### config.mk
export PLATFORM = asap7
export DESIGN_NAME = if_id_skid_stage
export DESIGN_NICKNAME = d
export VERILOG_FILES = /design/src/rtl/if_id_skid_stage_pkg.sv /design/src/rtl/if_id_skid_stage_pipe_fifo.sv /design/src/rtl/if_id_skid_stage.sv
export SDC_FILE = /design/constraint.sdc
export NUM_CORES = 1
export LEC_CHECK = 0
export ABC_AREA = 1
export BUFFER_PORTS_ARGS = -buffer_cell BUFx2_ASAP7_75t_R
export CORE_MARGIN = 0.5
export CORE_UTILIZATION = 30
export CORNER = TC
export DETAILED_ROUTE_END_ITERATION = 16
export HOLD_SLACK_MARGIN = 12.0
export PLACE_DENSITY = 0.55
export SLEW_MARGIN = 20
export SYNTH_ARGS = -nofsm -noshare
export SYNTH_HDL_FRONTEND = slang
export SYNTH_SLANG_ARGS = --single-unit
### constraint.sdc
# times in ps, capacitances in fF
create_clock -name clk_i -period 240 [get_ports clk_i]
set_input_delay 48 -clock clk_i [delete_from_list [all_inputs] [get_ports clk_i]]
set_output_delay 48 -clock clk_i [all_outputs]
set_load 1 [all_outputs]
### src/rtl/if_id_skid_stage_pkg.sv
// Shared constants and helpers for the IF->ID elastic stage.
// Pointer width is clamped to one bit so that DEPTH=1 still elaborates.
package if_id_skid_stage_pkg;

   localparam int unsigned XLEN_DEF     = 32;
   localparam int unsigned DEPTH_DEF    = 2;
   localparam logic [31:0] NOP_INST_DEF = 32'h0000_0013;

   function automatic int unsigned ptr_width(input int unsigned depth);
      return (depth > 1) ? $clog2(depth) : 1;
   endfunction

   function automatic logic pc_misaligned(input logic [1:0] pc_lsb);
      return pc_lsb != 2'b00;
   endfunction

endpackage

### src/rtl/if_id_skid_stage_pipe_fifo.sv
// Generic DEPTH x W circular buffer with synchronous reset, flush and push/pop.
// Flush and reset clear only the pointers and count; storage is left as is.
module if_id_skid_stage_pipe_fifo
   import if_id_skid_stage_pkg::*;
#(
   parameter int unsigned W     = 65,
   parameter int unsigned DEPTH = DEPTH_DEF
) (
   input  logic         clk_i,
   input  logic         rst_i,
   input  logic         flush_i,
   input  logic         push_i,
   input  logic         pop_i,
   input  logic [W-1:0] wdata_i,
   output logic [W-1:0] rdata_o,
   output logic         full_o,
   output logic         empty_o
);

   localparam int unsigned PTR_W = ptr_width(DEPTH);
   localparam int unsigned CNT_W = $clog2(DEPTH) + 1;

   logic [W-1:0]     mem_q [DEPTH];
   logic [PTR_W-1:0] wr_ptr_q, wr_ptr_d;
   logic [PTR_W-1:0] rd_ptr_q, rd_ptr_d;
   logic [CNT_W-1:0] count_q, count_d;
   logic             do_push;
   logic             do_pop;

   // With one entry the pointer never moves; otherwise power-of-two wrap is free.
   function automatic logic [PTR_W-1:0] ptr_inc(input logic [PTR_W-1:0] p);
      if (DEPTH == 1) return '0;
      return p + PTR_W'(1);
   endfunction

   assign full_o  = (count_q == CNT_W'(DEPTH));
   assign empty_o = (count_q == '0);
   assign do_push = push_i & ~full_o & ~flush_i;
   assign do_pop  = pop_i & ~empty_o & ~flush_i;
   assign rdata_o = mem_q[rd_ptr_q];

   always_comb begin
      wr_ptr_d = wr_ptr_q;
      rd_ptr_d = rd_ptr_q;
      count_d  = count_q;
      if (flush_i) begin
         wr_ptr_d = '0;
         rd_ptr_d = '0;
         count_d  = '0;
      end else begin
         if (do_push) wr_ptr_d = ptr_inc(wr_ptr_q);
         if (do_pop)  rd_ptr_d = ptr_inc(rd_ptr_q);
         case ({do_push, do_pop})
            2'b10:   count_d = count_q + CNT_W'(1);
            2'b01:   count_d = count_q - CNT_W'(1);
            default: count_d = count_q;
         endcase
      end
   end

   always_ff @(posedge clk_i) begin
      if (rst_i) begin
         wr_ptr_q <= '0;
         rd_ptr_q <= '0;
         count_q  <= '0;
      end else begin
         wr_ptr_q <= wr_ptr_d;
         rd_ptr_q <= rd_ptr_d;
         count_q  <= count_d;
      end
   end

   always_ff @(posedge clk_i) begin
      if (do_push) mem_q[wr_ptr_q] <= wdata_i;
   end

endmodule

### src/rtl/if_id_skid_stage.sv
// IF->ID pipeline stage built on a DEPTH-entry elastic buffer.
// Handshake gating, misalign tagging and NOP bubble insertion live here.
module if_id_skid_stage
   import if_id_skid_stage_pkg::*;
#(
   parameter int unsigned     XLEN     = XLEN_DEF,
   parameter int unsigned     DEPTH    = DEPTH_DEF,
   parameter logic [XLEN-1:0] NOP_INST = XLEN'(NOP_INST_DEF)
) (
   input  logic            clk_i,
   input  logic            rst_i,
   input  logic [XLEN-1:0] pc_i,
   input  logic [XLEN-1:0] inst_i,
   input  logic            valid_i,
   output logic            ready_o,
   input  logic            flush_i,
   output logic [XLEN-1:0] pc_o,
   output logic [XLEN-1:0] inst_o,
   output logic            misalign_o,
   output logic            valid_o,
   input  logic            ready_i
);

   localparam int unsigned W = 2 * XLEN + 1;

   logic            full;
   logic            empty;
   logic            push;
   logic            pop;
   logic [W-1:0]    wdata;
   logic [W-1:0]    rdata;
   logic [XLEN-1:0] head_pc;
   logic [XLEN-1:0] head_inst;
   logic            head_mis;

   // Both handshake outputs come straight from registered occupancy.
   assign ready_o = ~full;
   assign valid_o = ~empty;
   assign push    = valid_i & ready_o & ~flush_i;
   assign pop     = valid_o & ready_i & ~flush_i;
   assign wdata   = {pc_misaligned(pc_i[1:0]), pc_i, inst_i};

   assign {head_mis, head_pc, head_inst} = rdata;

   if_id_skid_stage_pipe_fifo #(
      .W     (W),
      .DEPTH (DEPTH)
   ) u_fifo (
      .clk_i   (clk_i),
      .rst_i   (rst_i),
      .flush_i (flush_i),
      .push_i  (push),
      .pop_i   (pop),
      .wdata_i (wdata),
      .rdata_o (rdata),
      .full_o  (full),
      .empty_o (empty)
   );

   always_comb begin
      pc_o       = '0;
      inst_o     = NOP_INST;
      misalign_o = 1'b0;
      if (valid_o) begin
         pc_o       = head_pc;
         inst_o     = head_inst;
         misalign_o = head_mis;
      end
   end

endmodule

==> results.md, run 1 <==
- Ant diodes: 0
- Vias in the first global route: 7624
- Peak Freq: 3020 MHz
- Worst Hold Class: primary input to flop
- Largest net degree at the start of global routing: 44
- Drt initial violations: 150
- Clock buffer depth: 2
- CTS tree: done
- Max-cap violation count: 0
- Predominant post-synthesis flop cell: DFFHQNx1
- Drt drc: 0
- Crit Path Max Fanout: 13
- Num CTS Buffers: 17
- PD cells: 15300 mW/mm²
- # setup viols final: 199
- Clk slew on worst S/H paths: 15 ps
- Row count: 67
- Failing checks: setup timing
- Required @ worst endpoint: 192 ps
- Most frequent cells after synthesis: 257 x NAND2x1, 135 x DFFHQNx1, 133 x INVx1, 128 x OR3x1, 67 x AO21x1
- Grt ovf: 0
- Placed cells: 1118
- Level count of the clock H-tree: 4
- Wirelength per Cell: 2.10 µm
- Final hold viol count: 0
- Proportion of layout cells with a drive suffix above 1: 44.4%
- Lkg Pwr: 0.162 µW
- Number of vias per cell: 6.35
- Gr usage total: 8.38%
- Nets: 1264
- Area share of the largest cell type after synthesis: 39.0%
- Syn Area/Cell: 0.114 µm²
- Cell Area, Placed: 114 µm²
- Syn Std Cell Area: 101 µm²
- Initial Util: 30.6%
- Fin util: 45.7%
- Routed Antenna Nets: 0
- Die area: 374 µm²
- Post-Layout Cell Count: 1342
- Via count: 8520
- Clock Skew: 6.20 ps
- Unrepaired setup endpoints after global routing: yes
- Post-synth ARST share: 0%
- Post-route cell area: 151 µm²
- Flops & latches, synth: 135
- Skew-Pair Late Insertion Delay: 86 ps
- Port Buffer Count: 135
- Synth area leaders: DFFHQNx1 39%, NAND2x1 22%, OR3x1 11%, OA211x2 7.2%, AO21x1 5.8%
- Mapped Cells: 883
- Flop2flop setup slack: -39 ps
- CP endpoint kind: primary output
- Path type of the worst setup path: flop to primary output
- Yosys warns: 1
- Arrival @ worst endpoint: 283 ps
- Core area: 330 µm²
- Startpoint types: flop
- Actual slew at the worst max-slew pin: 122 ps
- TNS Setup: -8802 ps
- Vert. Die Dim: 19.3 µm
- P&R area growth vs syn: 49.5%
- Fin worst setup slack: -90.6 ps
- Worst slew margin: 61.8%
- Period utilization: 138%
- Netlist cell types: 20
- Post-DP HPWL: 1.41 mm
- Count leader, synth: NAND2x1
- Peak VDD IR: 4.82 mV
- Status: finished, violations left
- Clk root buf: BUFx4
- Die width: 19.3 µm
- I/O Pins: 136
- Final min period: 331 ps
- First-pass GRT wire length: 3.84 mm
- DR pass1 iterations: 5
- DRT Wirelength: 2.81 mm
- Sink Count: 135
- Leading area contributor after synthesis: DFFHQNx1
- Register area share after synthesis: 39.0%
- Syn nets: 952
- RD Place Congestion: 0.520
- Fin. max-slew vios: 0
## through the flow
stage	total power (µW)	setup WS [ps]	hold slack (ps)
2_1_floorplan	1300	1.29	60.6
3_3_place_gp	1360	-7.45	61.8
6_report	2300	-90.6	14.9
4_1_cts	2230	-98.4	12.0
5_1_grt	2360	-102	12.4
3_5_place_dp	1360	-10.3	62.6
## flip-flops by register name, summed over array words and instances, names as in the netlist, named ones only
register and flops:
u_fifo.wr_ptr_q 1, u_fifo.mem_q 130, u_fifo.count_q 2, u_fifo.rd_ptr_q 1
## critical path: stages, from the launching register on
cell and delay (ps):
DFFHQNx1 64, INVx4 15, BUFx12f 23, BUFx6f 19, BUFx16f 22, OA211x2 33
BUFx3 20
## power by group
part	leakage (µW)	switching [µW]	internal (µW)
Sequential	0.0310	76.9	887
Clock	0.00926	290	514
Combinational	0.122	251	283
Total	0.162	617	1680
## timing repair
item / 4_1_cts / 5_1_grt
gates cloned: 20 / 25
hold buffers: 101 / 18
pin swaps: 46 / 153
gates resized for setup: 88 / 205
endpoints found under the setup margin: 102 / 198
endpoints found under the hold margin: 133 / 24
setup buffers: 17 / 24
## placed cells by master, fill, tap and decap left out, drive strengths merged
cell,instances
OR3,128
OAI21,8
NAND3,2
NAND2,261
AND3,2
NOR2,5
AND4,1
BUF,387
AOI21,1
AO21,67
DFFHQN,135
OA21,6
INV,141
AND2,2
OA211,62
## metal layers
layer | vias to the layer above | wire [µm] | track usage (%)
M1 | 3421 | - | -
M4 | 109 | 179 | 1.97
M5 | 0 | 76 | 1.89
M7 | - | 0 | 0
M6 | 0 | 0 | 0
M3 | 428 | 1400 | 16.8
M2 | 4562 | 1160 | 20.1
## final timing paths
| path | start | end | cells past startpoint |
|---|---|---|---|
| hold / removal | pc_i[3] | u_fifo.mem_q[0][35] | 5 |
| hold reg to reg | u_fifo.mem_q[1][1] | u_fifo.mem_q[1][1] | 2 |
| setup reg to reg | u_fifo.count_q[1] | u_fifo.mem_q[0][59] | 11 |
| setup / recovery | flop | pc_o[16] | 6 |
## area by class of cell
type	count	area [µm²]
Inverter	135	6.12
Timing Repair Buffer	360	41.2
Fill cell	1672	179
Tap cell	134	3.91
Timing Repair inverter	1	0.0875
Multi-Input combinational cell	545	54.0
Sequential cell	135	39.4
Clock buffer	27	5.80
Clock inverter	5	0.437
## cells by family after synthesis
family / after synthesis / share of synthesized area (%)
AND/OR/NAND/NOR: 400 / 35.0
flip-flops: 135 / 39.0
buffers and inverters: 204 / 11.4
AO/OA/AOI/OAI: 144 / 14.6
Note: power is estimated with default switching activity, not from simulation.
==> run 2, diff against run 1 <==
- GPL_TIMING_DRIVEN: default -> 0
- clock period: 240 -> 280 ps (I/O delays scaled with it)
==> results.md, run 2 (same netlist as run 1, synthesis figures left out) <==
- Post-DP HPWL: 1.69 mm (+20%)
- Lkg Pwr: 0.125 µW (-23%)
- M4 Use GR: 1.94% (-0.032 points)
- Path type of the worst setup path: flop to primary output
- Hold depth: 4 (-1)
- P&R area growth vs syn: 29.1%
- Core area: 330 µm² (unchanged)
- Required @ worst endpoint: 224 ps (+32 ps)
- Fin. max-slew vios: 0 (unchanged)
- Clock buffer depth: 2 (unchanged)
- Number of vias per cell: 6.18 (-2.6%)
- Drt drc: 0 (unchanged)
- Via count: 7844 (-7.9%)
- Ant diodes: 0 (unchanged)
- Startpoint types: flop
- Num CTS Buffers: 17 (unchanged)
- Wire length on M2: 1.12 mm (-3.8%)
- Die width: 19.3 µm (unchanged)
- Vias in the first global route: 7146 (-6.3%)
- PD cells: 14100 mW/mm² (-7.8%)
- Status: finished, violations left
- Clk root buf: BUFx4
- Proportion of layout cells with a drive suffix above 1: 35.3% (-9.0 points)
- DR pass1 iterations: 4 (-1)
- Post-Layout Cell Count: 1269 (-5.4%)
- M4 routed WL: 130 µm (-27%)
- I/O Pins: 136 (unchanged)
- Fill cells: 1788 (+6.9%)
- # setup viols final: 65 (-67%)
- Initial Util: 30.6% (unchanged)
- Worst Hold Class: primary input to flop
- Largest registers: u_fifo.mem_q x130, u_fifo.count_q x2
- Commonest non-fill, non-tap cell in the layout: NAND2x1
- Row count: 67 (unchanged)
- Flop2flop setup slack: 11 ps (+50 ps)
- Grt M2 use: 19.7% (-0.31 points)
- Busiest grt layer: M2
- Clk slew on worst S/H paths: 17 ps (+2 ps)
- Worst slack at placement: -43.8 ps (-33.5 ps)
- Unrepaired setup endpoints after global routing: yes
- Worst slew margin: 79.6% (+18 points)
- RD Place Congestion: 0.526 (+1.2%)
- Grt ovf: 0 (unchanged)
- Worst R2R Start: u_fifo.count_q[1]
- Most flop-heavy register: u_fifo.mem_q
- Max FFs per register: 130 (unchanged)
- Period utilization: 126%
- Placed cells: 1152 (+3.0%)
- First-pass GRT wire length: 3.70 mm (-3.7%)
- Actual slew at the worst max-slew pin: 65.2 ps (-57.2 ps)
- M3 usage: 15.7% (-1.1 points)
- Largest net degree at the start of global routing: 17 (-61%)
- CTS tree: done
- Max-cap violation count: 0 (unchanged)
- DRT Wirelength: 2.48 mm (-12%)
- CP endpoint kind: primary output
- Wirelength per Cell: 1.96 µm (-6.6%)
- Peak VDD IR: 4.06 mV (-16%)
- Nets: 1191 (-5.8%)
- Drt initial violations: 121 (-19%)
- Final hold viol count: 0 (unchanged)
- Crit Path Max Fanout: 10 (-3)
- Hold EP: u_fifo.count_q[1]
- Hold Path Origin: valid_i
- Arrival @ worst endpoint: 297 ps (+14 ps)
- Level count of the clock H-tree: 4 (unchanged)
- Clock Skew: 4.88 ps (-1.31 ps)
- Gr usage total: 8.11% (-0.27 points)
- R2R depth: 9 (-2)
- Port Buffer Count: 135 (unchanged)
- Peak Freq: 2830 MHz
- Vert. Die Dim: 19.3 µm (unchanged)
- Routed Antenna Nets: 0 (unchanged)
- Die area: 374 µm² (unchanged)
- Skew-Pair Late Insertion Delay: 85 ps (about the same)
- Fin worst setup slack: -72.8 ps (+17.8 ps)
- FF-to-FF End: u_fifo.mem_q[0][4]
- Most frequent cells in the layout: 255 x NAND2x1, 202 x BUFx2, 133 x DFFHQNx1
- Final min period: 353 ps
- M3 wire length: 1.16 mm (-17%)
- TNS Setup: -4340 ps (+4462 ps)
- Sink Count: 135 (unchanged)
- Failing checks: setup timing
-- run 2: metrics by stage --
stage	hold WS [ps]	utilization, %	instance area, µm²	total power [µW]
floorplan	60.6	-	101	1110
global placement	62.0	34.7	115	1170
detailed placement	62.5	34.7	115	1170
CTS	13.5	38.7	128	1840
global route	12.0	39.5	130	1890
finish	15.9	39.5	130	1830
-- run 2: per-layer routing --
metal | vias up | share of wire [%]
M1 | 3275 | -
M2 | 4138 | 45
M3 | 325 | 47
M4 | 106 | 5.2
M5 | 0 | 2.9
M6 | 0 | 0
M7 | - | 0
-- run 2: final cells by class --
class / count / area, µm² / area share [%]
Multi-Input combinational cell: 545 / 50.3 / 38.6
Sequential cell: 135 / 39.4 / 30.2
Timing Repair Buffer: 219 / 17.5 / 13.4
Buffer: 68 / 7.16 / 5.49
Inverter: 135 / 6.04 / 4.63
Clock buffer: 22 / 5.00 / 3.84
Tap cell: 134 / 3.91 / 3.00
Clock inverter: 10 / 0.919 / 0.705
Timing Repair inverter: 1 / 0.0729 / 0.0560
-- run 2: how the worst max path moves through the flow --
stage          start         end  slack [ps]  cells past startpoint
6_report        flop  inst_o[16]         -73                      5
5_1_grt         flop  inst_o[16]         -84                      5
4_1_cts         flop     pc_o[7]         -73                      5
3_5_place_dp    flop     pc_o[3]         -44                      5
3_3_place_gp    flop     pc_o[3]         -45                      5
2_1_floorplan   flop  inst_o[25]          23                      4
-- run 2: where the power goes --
group	internal (µW)	switching [µW]
Sequential	760	62.8
Combinational	174	178
Clock	396	262
Total	1330	503
-- run 2: repair_timing --
item | in CTS | in global routing
hold endpoints to repair | 131 | 0
setup buffers | 4 | 8
pin swaps | 1 | 2
hold buffers | 65 | 0
resized for setup | 67 | 50
gates cloned | 4 | 6
setup endpoints to repair | 66 | 127
-- run 2: worst max-delay path, stage by stage (launching register included) --
cell and delay [ps]:
DFFHQNx2 80, INVx5 28, BUFx6f 29, NAND2x1 11
OA211x2 35, BUFx2 20
==> run 3, diff against run 2 <==
- PLACE_DENSITY: 0.55 -> 0.54
- SKIP_CTS_REPAIR_TIMING: default -> 1
- clock period: 280 -> 350 ps (I/O delays scaled with it)
==> results.md, run 3 (same netlist as run 1, synthesis figures left out) <==
- Port Buffer Count: 135 (unchanged)
- Final min period: 364 ps
- Post-route cell area: 123 µm² (-5.6%)
- Row count: 67 (unchanged)
- CP endpoint: pc_o[20]
- Routed Antenna Nets: 0 (unchanged)
- Sink Count: 135 (unchanged)
- M4 routed WL: 123 µm (-5.4%)
- Core area: 330 µm² (unchanged)
- CP endpoint kind: primary output
- M3 wire length: 1.12 mm (-3.4%)
- Proportion of layout cells with a drive suffix above 1: 30.4% (-4.9 points)
- Crit Path Max Fanout: 10 (unchanged)
- Worst R2R Start: u_fifo.count_q[1]
- Post-DP HPWL: 1.68 mm (-0.79%)
- Arrival @ worst endpoint: 294 ps (-3 ps)
- Clk slew on worst S/H paths: 16 ps (about the same)
- Vert. Die Dim: 19.3 µm (unchanged)
- Number of vias per cell: 6.35 (+2.8%)
- R2R depth: 9 (unchanged)
- Wire length on M2: 1.08 mm (-3.0%)
- Clk root buf: BUFx4
- Skew-Pair Late Insertion Delay: 85 ps (about the same)
- Worst Hold Class: primary input to flop
- Peak Freq: 2750 MHz
- Gr usage total: 7.89% (-0.22 points)
- Max-cap violation count: 0 (unchanged)
- Most flop-heavy register: u_fifo.mem_q
- Lkg Pwr: 0.114 µW (-8.8%)
- Largest net degree at the start of global routing: 17 (unchanged)
- PD cells: 11900 mW/mm² (-16%)
- Num CTS Buffers: 17 (unchanged)
- Initial Util: 30.6% (unchanged)
- First-pass GRT wire length: 3.60 mm (-2.5%)
- Required @ worst endpoint: 280 ps (+56 ps)
- RD Place Congestion: 0.525 (-0.23%)
- I/O Pins: 136 (unchanged)
- CTS tree: done
- Clock buffer depth: 2 (unchanged)
- Largest registers: u_fifo.mem_q x130, u_fifo.count_q x2
- Fill cells: 1747 (-2.3%)
- Cell Area, Placed: 115 µm² (unchanged)
- Fin worst setup slack: -13.9 ps (+59.0 ps)
- Commonest non-fill, non-tap cell in the layout: NAND2x1
- # setup viols final: 62 (-4.6%)
- Ant diodes: 0 (unchanged)
- DR pass1 iterations: 4 (unchanged)
- Vias in the first global route: 7070 (-1.1%)
- Drt initial violations: 141 (+17%)
- Wirelength per Cell: 2.02 µm (+3.2%)
- Final hold viol count: 0 (unchanged)
- Worst slack at placement: 8.32 ps (+52.1 ps)
- Startpoint types: flop
- Drt drc: 0 (unchanged)
- Die area: 374 µm² (unchanged)
- P&R area growth vs syn: 21.9%
- FF-to-FF End: u_fifo.mem_q[0][12]
- Via count: 7560 (-3.6%)
- Flop2flop setup slack: 69 ps (+58 ps)
- Fin. max-slew vios: 0 (unchanged)
- Nets: 1112 (-6.6%)
- Path type of the worst setup path: flop to primary output
- Status: finished, violations left
- Clock Skew: 5.62 ps (+0.737 ps)
- Max FFs per register: 130 (unchanged)
- DRT Wirelength: 2.40 mm (-3.2%)
- Actual slew at the worst max-slew pin: 62.3 ps (-2.89 ps)
- Grt ovf: 0 (unchanged)
- Die width: 19.3 µm (unchanged)
- Unrepaired setup endpoints after global routing: yes
- Worst slew margin: 80.5% (+0.90 points)
- Level count of the clock H-tree: 4 (unchanged)
- Most frequent cells in the layout: 256 x NAND2x1, 176 x BUFx2, 133 x DFFHQNx1
- Peak VDD IR: 4.22 mV (+4.2%)
- Period utilization: 104%
- Failing checks: setup timing
-- run 3: through the flow --
stage	TNS [ps]	util, %	power [µW]	cells	hold WS (ps)
after floorplan	0	-	889	883	60.6
after global placement	0	34.7	932	1152	62.0
after detailed placement	0	34.7	934	1152	62.7
after CTS	-4366	36.6	1470	1184	15.7
after global routing	-1395	37.3	1500	1190	14.8
final	-603	37.3	1460	1190	19.0
-- run 3: layout make-up --
type | instances | area, µm² | share of cell area (%)
Timing Repair Buffer | 140 | 10.6 | 8.58
Clock buffer | 26 | 5.64 | 4.59
Inverter | 135 | 5.99 | 4.87
Sequential cell | 135 | 39.4 | 32.0
Multi-Input combinational cell | 544 | 50.1 | 40.7
Tap cell | 134 | 3.91 | 3.18
Timing Repair inverter | 1 | 0.0729 | 0.0592
Buffer | 69 | 6.85 | 5.57
Clock inverter | 6 | 0.496 | 0.403
-- run 3: power by group --
group | internal (µW) | total, µW | switching, µW
Combinational | 125 | 263 | 138
Clock | 346 | 541 | 196
Sequential | 608 | 659 | 50.0
Total | 1080 | 1460 | 384
-- run 3: metal layers --
metal / GRT usage, % / share of wire, % / up-vias
M4: 1.92 / 5.1 / 102
M6: 0 / 0 / 0
M2: 19.3 / 45 / 4017
M1: - / - / 3116
M5: 2.16 / 3.1 / 0
M3: 15.2 / 47 / 325
M7: 0 / 0 / -
-- run 3: how the worst min path moves through the flow --
stage | start | to | slack, ps | cells past startpoint
2_1_floorplan | u_fifo.mem_q[1][0] | u_fifo.mem_q[1][0] | 61 | 2
3_3_place_gp | u_fifo.mem_q[1][1] | u_fifo.mem_q[1][1] | 62 | 2
3_5_place_dp | u_fifo.mem_q[1][1] | u_fifo.mem_q[1][1] | 63 | 2
4_1_cts | pc_i[29] | u_fifo.mem_q[0][61] | 16 | 4
5_1_grt | inst_i[5] | u_fifo.mem_q[0][5] | 15 | 4
6_report | inst_i[5] | u_fifo.mem_q[0][5] | 19 | 4
-- run 3: critical path, stage by stage (launching register included) --
cell and delay (ps):
DFFHQNx2 75, INVx4 24, BUFx12f 27, BUFx12f 21
OA211x2 33, BUFx2 21
